<file path="src/rtl/ex_operand_reg_pkg.sv">
// Shared definitions for the EX operand register: ALU operation codes,
// default widths and the stage's per-cycle update actions.
package ex_operand_reg_pkg;

  localparam int DEF_WIDTH  = 32;
  localparam int DEF_REG_AW = 5;

  // Register $0 always reads zero and must never receive forwarded data.
  localparam int ZERO_REG = 0;

  localparam logic [2:0] ALU_ADD = 3'b000;
  localparam logic [2:0] ALU_SUB = 3'b001;
  localparam logic [2:0] ALU_AND = 3'b010;
  localparam logic [2:0] ALU_OR  = 3'b011;
  localparam logic [2:0] ALU_SRL = 3'b100;
  localparam logic [2:0] ALU_SRA = 3'b101;

  // What the stage does to its registers at the next clock edge.
  typedef enum logic [2:0] {
    ACT_IDLE,     // nothing held, nothing accepted
    ACT_CAPTURE,  // load a new op (from empty or as pass-through)
    ACT_HOLD,     // stalled: keep op, refresh operands from forwards
    ACT_DRAIN,    // op consumed, no successor: drop valid, keep data
    ACT_FLUSH     // kill held and incoming op
  } stage_act_e;

endpackage

</file>
<file path="src/rtl/ex_operand_reg_if.sv">
// Handshake, operand and forwarding bundle between decode, the EX operand
// register and the ALU.
interface ex_operand_reg_if #(
  parameter int WIDTH  = 32,
  parameter int REG_AW = 5
);

  logic              flush;

  logic              in_valid;
  logic              in_ready;
  logic [REG_AW-1:0] in_rs;
  logic [REG_AW-1:0] in_rt;
  logic [WIDTH-1:0]  in_rs_data;
  logic [WIDTH-1:0]  in_rt_data;
  logic [WIDTH-1:0]  in_imm;
  logic              in_use_imm;
  logic [2:0]        in_aluop;
  logic [REG_AW-1:0] in_rd;

  logic              fwd_mem_en;
  logic [REG_AW-1:0] fwd_mem_rd;
  logic [WIDTH-1:0]  fwd_mem_data;
  logic              fwd_wb_en;
  logic [REG_AW-1:0] fwd_wb_rd;
  logic [WIDTH-1:0]  fwd_wb_data;

  logic              out_valid;
  logic              out_ready;
  logic [WIDTH-1:0]  A;
  logic [WIDTH-1:0]  B;
  logic [2:0]        ALUOp;
  logic [REG_AW-1:0] out_rd;

  // Pipeline side that feeds the stage (decode, MEM/WB, ALU ready).
  modport master (
    output flush,
    output in_valid, in_rs, in_rt, in_rs_data, in_rt_data,
    output in_imm, in_use_imm, in_aluop, in_rd,
    output fwd_mem_en, fwd_mem_rd, fwd_mem_data,
    output fwd_wb_en, fwd_wb_rd, fwd_wb_data,
    output out_ready,
    input  in_ready, out_valid, A, B, ALUOp, out_rd
  );

  // The operand register itself.
  modport slave (
    input  flush,
    input  in_valid, in_rs, in_rt, in_rs_data, in_rt_data,
    input  in_imm, in_use_imm, in_aluop, in_rd,
    input  fwd_mem_en, fwd_mem_rd, fwd_mem_data,
    input  fwd_wb_en, fwd_wb_rd, fwd_wb_data,
    input  out_ready,
    output in_ready, out_valid, A, B, ALUOp, out_rd
  );

endinterface

</file>
<file path="src/rtl/ex_operand_reg_fwd_sel.sv">
// Forwarding mux for one source operand: $0 reads zero, MEM result beats
// WB result, otherwise the raw value passes through.
module ex_operand_reg_fwd_sel
  import ex_operand_reg_pkg::*;
#(
  parameter int WIDTH  = DEF_WIDTH,
  parameter int REG_AW = DEF_REG_AW
) (
  input  logic [REG_AW-1:0] idx,
  input  logic [WIDTH-1:0]  raw,
  input  logic              mem_en,
  input  logic [REG_AW-1:0] mem_rd,
  input  logic [WIDTH-1:0]  mem_data,
  input  logic              wb_en,
  input  logic [REG_AW-1:0] wb_rd,
  input  logic [WIDTH-1:0]  wb_data,
  output logic [WIDTH-1:0]  value
);

  // NOTE: every always_comb output gets a default first so no path can
  // leave it unassigned and infer a latch.
  always_comb begin
    value = raw;
    if (idx == REG_AW'(ZERO_REG)) begin
      value = '0;
    end else if (mem_en && (mem_rd == idx)) begin
      value = mem_data;
    end else if (wb_en && (wb_rd == idx)) begin
      value = wb_data;
    end
  end

endmodule

</file>
<file path="src/rtl/ex_operand_reg.sv">
// Single-entry operand register in front of the ALU. Accepts an op with a
// valid/ready handshake, forwards MEM/WB results, and keeps a stalled op's
// operands fresh while it waits for the ALU.
module ex_operand_reg
  import ex_operand_reg_pkg::*;
#(
  parameter int WIDTH  = DEF_WIDTH,
  parameter int REG_AW = DEF_REG_AW
) (
  input  logic          clk,
  input  logic          reset,
  ex_operand_reg_if.slave bus
);

  logic              valid_q;
  logic [WIDTH-1:0]  a_q;
  logic [WIDTH-1:0]  b_q;
  logic [2:0]        aluop_q;
  logic [REG_AW-1:0] rd_q;
  logic [REG_AW-1:0] rs_q;
  logic [REG_AW-1:0] rt_q;
  logic              use_imm_q;

  logic [WIDTH-1:0]  in_a_fwd;
  logic [WIDTH-1:0]  in_b_fwd;
  logic [WIDTH-1:0]  hold_a_fwd;
  logic [WIDTH-1:0]  hold_b_fwd;

  logic              in_ready;
  stage_act_e        act;

  // Incoming operands.
  ex_operand_reg_fwd_sel #(.WIDTH(WIDTH), .REG_AW(REG_AW)) u_fwd_in_a (
    .idx      (bus.in_rs),
    .raw      (bus.in_rs_data),
    .mem_en   (bus.fwd_mem_en),
    .mem_rd   (bus.fwd_mem_rd),
    .mem_data (bus.fwd_mem_data),
    .wb_en    (bus.fwd_wb_en),
    .wb_rd    (bus.fwd_wb_rd),
    .wb_data  (bus.fwd_wb_data),
    .value    (in_a_fwd)
  );

  ex_operand_reg_fwd_sel #(.WIDTH(WIDTH), .REG_AW(REG_AW)) u_fwd_in_b (
    .idx      (bus.in_rt),
    .raw      (bus.in_rt_data),
    .mem_en   (bus.fwd_mem_en),
    .mem_rd   (bus.fwd_mem_rd),
    .mem_data (bus.fwd_mem_data),
    .wb_en    (bus.fwd_wb_en),
    .wb_rd    (bus.fwd_wb_rd),
    .wb_data  (bus.fwd_wb_data),
    .value    (in_b_fwd)
  );

  // Held operands: a stalled op picks up results that retire during the stall.
  ex_operand_reg_fwd_sel #(.WIDTH(WIDTH), .REG_AW(REG_AW)) u_fwd_hold_a (
    .idx      (rs_q),
    .raw      (a_q),
    .mem_en   (bus.fwd_mem_en),
    .mem_rd   (bus.fwd_mem_rd),
    .mem_data (bus.fwd_mem_data),
    .wb_en    (bus.fwd_wb_en),
    .wb_rd    (bus.fwd_wb_rd),
    .wb_data  (bus.fwd_wb_data),
    .value    (hold_a_fwd)
  );

  ex_operand_reg_fwd_sel #(.WIDTH(WIDTH), .REG_AW(REG_AW)) u_fwd_hold_b (
    .idx      (rt_q),
    .raw      (b_q),
    .mem_en   (bus.fwd_mem_en),
    .mem_rd   (bus.fwd_mem_rd),
    .mem_data (bus.fwd_mem_data),
    .wb_en    (bus.fwd_wb_en),
    .wb_rd    (bus.fwd_wb_rd),
    .wb_data  (bus.fwd_wb_data),
    .value    (hold_b_fwd)
  );

  // No skid buffer: the slot is free when empty or being drained this cycle.
  assign in_ready = !valid_q || bus.out_ready;

  always_comb begin
    act = ACT_IDLE;
    if (bus.flush) begin
      act = ACT_FLUSH;
    end else if (bus.in_valid && in_ready) begin
      act = ACT_CAPTURE;
    end else if (valid_q && !bus.out_ready) begin
      act = ACT_HOLD;
    end else if (valid_q) begin
      act = ACT_DRAIN;
    end
  end

  // NOTE: sequential state uses non-blocking assignments only, so every
  // register samples the pre-edge values regardless of statement order.
  always_ff @(posedge clk or negedge reset) begin
    if (!reset) begin
      valid_q   <= 1'b0;
      a_q       <= '0;
      b_q       <= '0;
      aluop_q   <= ALU_ADD;
      rd_q      <= '0;
      rs_q      <= '0;
      rt_q      <= '0;
      use_imm_q <= 1'b0;
    end else begin
      case (act)
        ACT_FLUSH: begin
          valid_q <= 1'b0;
        end
        ACT_CAPTURE: begin
          valid_q   <= 1'b1;
          a_q       <= in_a_fwd;
          b_q       <= bus.in_use_imm ? bus.in_imm : in_b_fwd;
          aluop_q   <= bus.in_aluop;
          rd_q      <= bus.in_rd;
          rs_q      <= bus.in_rs;
          rt_q      <= bus.in_rt;
          use_imm_q <= bus.in_use_imm;
        end
        ACT_HOLD: begin
          a_q <= hold_a_fwd;
          if (!use_imm_q) begin
            b_q <= hold_b_fwd;
          end
        end
        ACT_DRAIN: begin
          valid_q <= 1'b0;
        end
        default: begin
        end
      endcase
    end
  end

  assign bus.in_ready  = in_ready;
  assign bus.out_valid = valid_q;
  assign bus.A         = a_q;
  assign bus.B         = b_q;
  assign bus.ALUOp     = aluop_q;
  assign bus.out_rd    = rd_q;

endmodule
</file>
<file path="src/flat_wrapper.sv">
// flat-port wrapper written by rule: the top's interface ports become plain ports
module ex_operand_reg_flat import ex_operand_reg_pkg::*;
#(
  parameter int WIDTH  = DEF_WIDTH,
  parameter int REG_AW = DEF_REG_AW
)
  (clk, reset, bus_flush, bus_in_valid, bus_in_rs, bus_in_rt, bus_in_rs_data, bus_in_rt_data, bus_in_imm, bus_in_use_imm, bus_in_aluop, bus_in_rd, bus_fwd_mem_en, bus_fwd_mem_rd, bus_fwd_mem_data, bus_fwd_wb_en, bus_fwd_wb_rd, bus_fwd_wb_data, bus_out_ready, bus_in_ready, bus_out_valid, bus_A, bus_B, bus_ALUOp, bus_out_rd);
  ex_operand_reg_if #(.WIDTH(WIDTH), .REG_AW(REG_AW)) bus_i ();
  input  logic clk;
  input  logic reset;
  input wire logic [$bits(bus_i.flush)-1:0] bus_flush;
  input wire logic [$bits(bus_i.in_valid)-1:0] bus_in_valid;
  input wire logic [$bits(bus_i.in_rs)-1:0] bus_in_rs;
  input wire logic [$bits(bus_i.in_rt)-1:0] bus_in_rt;
  input wire logic [$bits(bus_i.in_rs_data)-1:0] bus_in_rs_data;
  input wire logic [$bits(bus_i.in_rt_data)-1:0] bus_in_rt_data;
  input wire logic [$bits(bus_i.in_imm)-1:0] bus_in_imm;
  input wire logic [$bits(bus_i.in_use_imm)-1:0] bus_in_use_imm;
  input wire logic [$bits(bus_i.in_aluop)-1:0] bus_in_aluop;
  input wire logic [$bits(bus_i.in_rd)-1:0] bus_in_rd;
  input wire logic [$bits(bus_i.fwd_mem_en)-1:0] bus_fwd_mem_en;
  input wire logic [$bits(bus_i.fwd_mem_rd)-1:0] bus_fwd_mem_rd;
  input wire logic [$bits(bus_i.fwd_mem_data)-1:0] bus_fwd_mem_data;
  input wire logic [$bits(bus_i.fwd_wb_en)-1:0] bus_fwd_wb_en;
  input wire logic [$bits(bus_i.fwd_wb_rd)-1:0] bus_fwd_wb_rd;
  input wire logic [$bits(bus_i.fwd_wb_data)-1:0] bus_fwd_wb_data;
  input wire logic [$bits(bus_i.out_ready)-1:0] bus_out_ready;
  output wire logic [$bits(bus_i.in_ready)-1:0] bus_in_ready;
  output wire logic [$bits(bus_i.out_valid)-1:0] bus_out_valid;
  output wire logic [$bits(bus_i.A)-1:0] bus_A;
  output wire logic [$bits(bus_i.B)-1:0] bus_B;
  output wire logic [$bits(bus_i.ALUOp)-1:0] bus_ALUOp;
  output wire logic [$bits(bus_i.out_rd)-1:0] bus_out_rd;
  assign bus_i.flush = bus_flush;
  assign bus_i.in_valid = bus_in_valid;
  assign bus_i.in_rs = bus_in_rs;
  assign bus_i.in_rt = bus_in_rt;
  assign bus_i.in_rs_data = bus_in_rs_data;
  assign bus_i.in_rt_data = bus_in_rt_data;
  assign bus_i.in_imm = bus_in_imm;
  assign bus_i.in_use_imm = bus_in_use_imm;
  assign bus_i.in_aluop = bus_in_aluop;
  assign bus_i.in_rd = bus_in_rd;
  assign bus_i.fwd_mem_en = bus_fwd_mem_en;
  assign bus_i.fwd_mem_rd = bus_fwd_mem_rd;
  assign bus_i.fwd_mem_data = bus_fwd_mem_data;
  assign bus_i.fwd_wb_en = bus_fwd_wb_en;
  assign bus_i.fwd_wb_rd = bus_fwd_wb_rd;
  assign bus_i.fwd_wb_data = bus_fwd_wb_data;
  assign bus_i.out_ready = bus_out_ready;
  assign bus_in_ready = bus_i.in_ready;
  assign bus_out_valid = bus_i.out_valid;
  assign bus_A = bus_i.A;
  assign bus_B = bus_i.B;
  assign bus_ALUOp = bus_i.ALUOp;
  assign bus_out_rd = bus_i.out_rd;
  ex_operand_reg #(.WIDTH(WIDTH), .REG_AW(REG_AW)) u_core (.clk(clk), .reset(reset), .bus(bus_i));
endmodule
</file>
<file path="config.mk">
export PLATFORM = asap7
export DESIGN_NAME = ex_operand_reg_flat
export DESIGN_NICKNAME = d
export VERILOG_FILES = /design/src/rtl/ex_operand_reg_pkg.sv /design/src/rtl/ex_operand_reg_if.sv /design/src/rtl/ex_operand_reg_fwd_sel.sv /design/src/rtl/ex_operand_reg.sv /design/src/flat_wrapper.sv
export SDC_FILE = /design/constraint.sdc
export NUM_CORES = 1
export LEC_CHECK = 0
export BUFFER_PORTS_ARGS = -buffer_cell BUFx2_ASAP7_75t_R
export CAP_MARGIN = 20
export CORE_ASPECT_RATIO = 1.25
export CORE_MARGIN = 1.2
export CORE_UTILIZATION = 45
export CORNER = BC
export CTS_CLUSTER_DIAMETER = 5
export CTS_CLUSTER_SIZE = 14
export DETAILED_ROUTE_END_ITERATION = 8
export GPL_TIMING_DRIVEN = 0
export PLACE_DENSITY = 0.72
export SLEW_MARGIN = 25
export SYNTH_ARGS = -nofsm -noshare
export SYNTH_HDL_FRONTEND = slang
export SYNTH_SLANG_ARGS = --single-unit
export TNS_END_PERCENT = 1
</file>
<file path="constraint.sdc">
# times in ps, capacitances in fF
create_clock -name clk -period 310 [get_ports clk]
set_clock_uncertainty 10 [all_clocks]
set_input_delay 15.5 -clock clk [delete_from_list [all_inputs] [get_ports clk]]
set_output_delay 15.5 -clock clk [all_outputs]
set_load 2 [all_outputs]
</file>
==> results of run 1 <==
-- cells in the mapped netlist, types with 3 or more instances --
master,instances
AND2x2,13
AND3x1,60
AO21x1,172
AO222x2,34
AOI211x1,6
AOI221x1,26
AOI22x1,34
BUFx12f,3
BUFx2,65
BUFx3,12
BUFx4f,3
BUFx6f,8
DFFASRHQNx1,84
INVx1,96
NAND2x1,5
NOR2x1,22
OA21x2,17
OA22x2,31
OAI21x1,65
OAI22x1,3
OR2x2,7
OR3x1,3
OR4x1,3
OR5x1,34
XNOR2x1,3
XNOR2x2,17
XOR2x2,9
-- timing repair --
item / CTS / global route
hold buffers: 269 / 10
endpoints found under the setup margin: 0 / 0
hold endpoints to repair: 167 / 7
setup buffers: 0 / 0
gates resized for setup: 0 / 0
-- kinds of logic after synthesis --
family                 synth area share (%)
buffers and inverters                  11.0
other                                0.0390
AND/OR/NAND/NOR                        13.9
AO/OA/AOI/OAI                          42.5
XOR/XNOR                               4.18
flip-flops                             28.4
-- flip-flops by register name (all words and copies together) (netlist names) --
name                  count
u_core.bus.A             32
u_core.bus.ALUOp          3
u_core.bus.B             32
u_core.bus.out_rd         5
u_core.bus.out_valid      1
u_core.rs_q               5
u_core.rt_q               5
u_core.use_imm_q          1
-- through the flow --
stage,instances,setup WS (ps)
after floorplan,938,83.4
after global placement,1333,59.0
after detailed placement,1335,58.0
after CTS,1620,35.6
after global routing,1630,26.3
final,1630,30.6
-- power by group --
part,total [uW],internal [uW],leakage (uW),switching [uW]
Clock,262,109,0.00122,152
Sequential,604,540,0.0101,64.0
Combinational,956,507,0.0738,449
-- per-layer routing --
metal | track usage, % | share of wire [%]
M2 | 30.6 | 31
M3 | 30.9 | 50
M4 | 4.31 | 14
M5 | 4.61 | 5.5
M6 | 0 | 0
M7 | 0 | 0
-- final cells by class --
cell class | instances | area (sq um)
fillers | 1283 | 80.9
clock buffers | 13 | 1.37
clock inverters | 3 | 0.248
flip-flops and latches | 84 | 31.8
multi-input cells | 582 | 68.0
tie cells | 84 | 3.67
inverters | 97 | 4.26
well taps | 128 | 3.73
repair buffers | 548 | 40.5
plain buffers | 91 | 8.09
-- worst reg2reg max path: cells and delay by family, from the launching register on --
family,cells,stage delay [ps]
flops,1,56
xor+xnor,1,30
compound gates,2,28
buf+inv,4,73
simple gates,3,68
-- cells in the final DEF, fill, tap and decap left out, drive strengths merged, types with 9 or more instances in the layout --
master	instances
BUF	652
AO21	172
INV	100
DFFASRHQN	84
TIEHI	84
OAI21	65
AND3	60
AO222	34
AOI22	34
OR5	34
OA22	31
AOI221	26
NOR2	22
XNOR2	20
OA21	17
AND2	13
XOR2	9
-- worst max path at each step --
stage | endpoint | slack (ps) | cells past startpoint
after global placement | u_core.bus.B[12] | 59 | 7
after CTS | u_core.bus.A[20] | 36 | 10
after detailed placement | u_core.bus.B[18] | 58 | 7
final | u_core.bus.A[21] | 31 | 10
after global routing | u_core.bus.A[20] | 26 | 10
after floorplan | u_core.bus.A[12] | 83 | 8
==> results.json, run 1 <==
{
  "status": "complete, no violations",
  "p_leak_uw": 0.0851,
  "initial_core_util_pct": 46.3,
  "wl_per_cell_um": 2.53,
  "first_iter_violations": 231,
  "fin_crit_sh_pct": 90.1,
  "ctsHtreeMaxLevel": 3,
  "setup_violations": 0,
  "numCtsBuffers": 9,
  "cts_tree": "built",
  "crit_type": "reg2reg",
  "root_buffer": "BUFx4",
  "drive_above_1_share_pct": 52.8,
  "nNetsFinal": 1693,
  "r2r_start": "u_core.rs_q[1]",
  "hp-start": "bus_in_rt_data[25]",
  "r2r_slack_ps": 31,
  "min_path_cells": 4,
  "synth_area_leaders": "DFFASRHQNx1, AO21x1, OAI21x1",
  "grt_use_total_pct": 14.6,
  "hp-class": "in2reg",
  "synth-main-ff-cell": "DFFASRHQNx1",
  "stdcell_area_sq_um": 162,
  "startpoint": "u_core.rs_q[1]",
  "grt_start_max_net_pins": 41,
  "io_buffers": 267,
  "r2r-end": "u_core.bus.A[21]",
  "hold_viol": 0,
  "synth.avg_cell_area_sq_um": 0.131,
  "n_antenna_cell": 0,
  "tightest_slew_ps": 77.4,
  "slew_violations": 0,
  "area_growth_pct": 44.0,
  "wl_m2_um": 1280,
  "routed_wl_um": 4130,
  "ys_seq_area_share_pct": 28.4,
  "cp_slowest_cell": "DFFASRHQNx1",
  "post-route-util_pct": 66.7,
  "rsz0062_at_grt": "no",
  "gr-total-overflow": 0,
  "core_area_sq_um": 243,
  "clock_sink_count": 84,
  "die_area_sq_um": 332,
  "crit_fanout": 10,
  "routed-wl-m3_um": 2060,
  "vias": 12314,
  "maxSlewHeadroom_pct": 75.8,
  "fin_hold_ws_ps": 0.884,
  "async_flop_share_pct": 100,
  "cp.arrival_ps": 306,
  "power.density_nw_per_um2": 11300,
  "hold_end": "u_core.bus.B[25]",
  "grt_pass1_wl_um": 6090,
  "worstPathRequired_ps": 336,
  "total_power_uw": 1820,
  "synth_top_area_share_pct": 28.4,
  "cts.clk_slew.worst_paths_ps": 22,
  "critPathLaunchType": "register",
  "grt_pass1_vias": 11316,
  "die_y_um": 20.1,
  "ys_ff_latch": 84,
  "max_stage_delay_ps": 56,
  "die_x_um": 16.5,
  "worstPathCellList": "XNOR2x2 > OR4x1 > OR3x1 > BUFx6f > NOR3x2 > BUFx6f > AOI221x1 > BUFx2 > AOI22x1 > BUFx2",
  "drv_cap": 0,
  "vias_per_cell": 7.55,
  "synth_warnings": 1,
  "netlist_area_sq_um": 112,
  "drtAntennaViolNets": 0,
  "period_needed_ps": 279,
  "crit_buf_inv": 4,
  "dp_hpwl_um": 2980,
  "ys_types": 42,
  "finalSetupTns_ps": 0,
  "drc_errors": 0,
  "dr.pass1.iters": 4,
  "postPlaceCellArea_sq_um": 140,
  "crit_path_end_kind": "register",
  "synthCells": 855,
  "yosysTopAreaCell": "DFFASRHQNx1",
  "ir_worst_vdd_uv": 4240,
  "critical-path-top-delay-family": "buffers and inverters",
  "cts_buffer_depth": 2,
  "wl_m4_um": 570,
  "num_rows": 64,
  "clk_latency_ps": 50,
  "io_pins": 270,
  "max_freq_mhz": 3580,
  "r2r_cells": 10,
  "gp_congestion": 0.605
}
(Power assumes the default switching activity.)
==> inputs of run 2 (changes only) <==
==> constraint.sdc (replaced) <==
# times in ps, capacitances in fF
create_clock -name clk -period 310 [get_ports clk]
set_clock_uncertainty 10 [all_clocks]
set_input_delay 0 -clock clk [delete_from_list [all_inputs] [get_ports clk]]
set_output_delay 0 -clock clk [all_outputs]
set_load 2 [all_outputs]
==> run 2 against run 1 <==
Total power grew 7.0%; sequential cell count did not move; final cell count is 11% higher; routed wire length is 7.9% higher; critical path depth grew 1; highest routed layer unchanged; worst setup slack got worse by 13 ps; sequential share of layout area shrank 1.5 points; worst hold slack improved by 1.4 ps; non-clock buffer count increased by 184.
==> results.json, run 2 (synthesized netlist as in run 1, its figures left out) <==
{
  "fin_crit_sh_pct": 94.4,
  "clock_sink_count": 84,
  "initial_core_util_pct": 46.3,
  "crit_type": "reg2reg",
  "ir_worst_vdd_uv": 4270,
  "drv_cap": 0,
  "gp_congestion": 0.605,
  "final_common_cell": "BUFx2",
  "maxSlewHeadroom_pct": 75.4,
  "nNetsFinal": 1877,
  "grt_pass1_wl_um": 6120,
  "drtAntennaViolNets": 0,
  "area_growth_pct": 56.0,
  "hp-class": "in2reg",
  "slew_violations": 0,
  "p_leak_uw": 0.0933,
  "rsz0062_at_grt": "no",
  "cts_setup_buffers": 0,
  "numCtsBuffers": 9,
  "hold_viol": 0,
  "clk_latency_ps": 51,
  "dp_slack_ps": 58.0,
  "max_stage_delay_ps": 56,
  "post-route-util_pct": 72.2,
  "cp.arrival_ps": 321,
  "grt_use_total_pct": 14.6,
  "ctsHtreeMaxLevel": 3,
  "hp-start": "bus_fwd_wb_data[14]",
  "crit_buf_inv": 5,
  "die_y_um": 20.1,
  "critPathLaunchType": "register",
  "dp_hpwl_um": 2980,
  "placed_cells": 1335,
  "wl_per_cell_um": 2.46,
  "num_rows": 64,
  "power.density_nw_per_um2": 11100,
  "root_buffer": "BUFx4",
  "crit_path_frequent_cell": "BUFx2",
  "die_area_sq_um": 332,
  "io_pins": 270,
  "gr-total-overflow": 0,
  "cts.clk_slew.worst_paths_ps": 21,
  "max_freq_mhz": 3420,
  "final_cell_count_no_fill": 1814,
  "vias_per_cell": 7.38,
  "cts_tree": "built",
  "wl_m4_um": 638,
  "worstPathRequired_ps": 338,
  "crit_path_end_kind": "register",
  "routed-wl-m3_um": 2280,
  "worstPathCellList": "XNOR2x2 > OR4x1 > OR3x1 > BUFx6f > NOR3x2 > BUFx6f > AOI221x1 > BUFx2 > AOI22x1 > BUFx2 > BUFx2",
  "startpoint": "u_core.rs_q[1]",
  "grt_start_max_net_pins": 41,
  "final_cell_mix": "BUFx2, AO21x1, INVx1",
  "die_x_um": 16.5,
  "period_needed_ps": 293,
  "core_area_sq_um": 243,
  "io_buffers": 267,
  "first_iter_violations": 271,
  "n_antenna_cell": 0,
  "critical-path-top-delay-family": "buffers and inverters",
  "setup_violations": 0,
  "finalSetupTns_ps": 0,
  "dr.pass1.iters": 5,
  "setup_ws_ps": 17.5,
  "drc_errors": 0,
  "cts_buffer_depth": 2,
  "r2r_start": "u_core.rs_q[1]",
  "wl_m2_um": 1300,
  "vias": 13395,
  "status": "complete, no violations",
  "cp_slowest_cell": "DFFASRHQNx1",
  "tightest_slew_ps": 78.7,
  "drive_above_1_share_pct": 57.9,
  "routed_wl_um": 4460,
  "grt_pass1_vias": 11285,
  "crit_fanout": 10
}
run 2: path summary, 6_finish.rpt:
kind / to / slack (ps) / cells past startpoint
max in group asynchronous: u_core.bus.B[0] / 222 / 7
min in group asynchronous: u_core.rs_q[1] / 3 / 6
hold / removal: u_core.bus.B[14] / 2 / 5
hold reg to reg: u_core.bus.A[18] / 42 / 2
setup reg to reg: u_core.bus.A[27] / 17 / 11
setup / recovery: u_core.bus.A[27] / 17 / 11
run 2: final cells by class:
class	count	area [sq um]
Buffer	91	8.09
Timing Repair Buffer	732	53.9
Inverter	97	4.26
Multi-Input combinational cell	582	68.0
Fill cell	1186	67.5
Sequential cell	84	31.8
Clock buffer	13	1.37
Tie cell	84	3.67
Clock inverter	3	0.248
Tap cell	128	3.73
run 2: stage by stage:
stage	cell area, sq um	total power, uW	hold WS, ps
6_report	175	1950	2.27
5_1_grt	175	2000	0.609
4_1_cts	161	1830	-26.7
3_5_place_dp	140	1420	-5.79
3_3_place_gp	139	1410	4.83
2_1_floorplan	116	1130	-26.9
run 2: routing by layer:
| layer | share of wire [%] | vias up | track usage [%] |
|---|---|---|---|
| M4 | 14 | 243 | 4.43 |
| M6 | 0 | 0 | 0 |
| M1 | - | 4766 | - |
| M2 | 29 | 6974 | 31.0 |
| M5 | 5.2 | 0 | 4.76 |
| M7 | 0 | - | 0 |
| M3 | 51 | 1412 | 30.8 |
run 2: what timing repair did:
| action | CTS | global route |
|---|---|---|
| gates resized for setup | 0 | 0 |
| hold buffers | 272 | 191 |
| endpoints found under the setup margin | 0 | 0 |
| hold endpoints to repair | 167 | 82 |
run 2: worst register-to-register path: stages, from the launching register on:
cell and delay (ps):
DFFASRHQNx1 56, XNOR2x2 30, OR4x1 26, OR3x1 24, BUFx6f 17, NOR3x2 19, BUFx6f 23, AOI221x1 21
BUFx2 19, AOI22x1 10, BUFx2 15, BUFx2 12
run 2: power breakdown:
| group | leakage [uW] | switching (uW) | internal, uW |
|---|---|---|---|
| sequential | 0.0101 | 65.8 | 540 |
| combinational | 0.0820 | 487 | 593 |
| clock | 0.00122 | 154 | 109 |
| total | 0.0933 | 706 | 1240 |
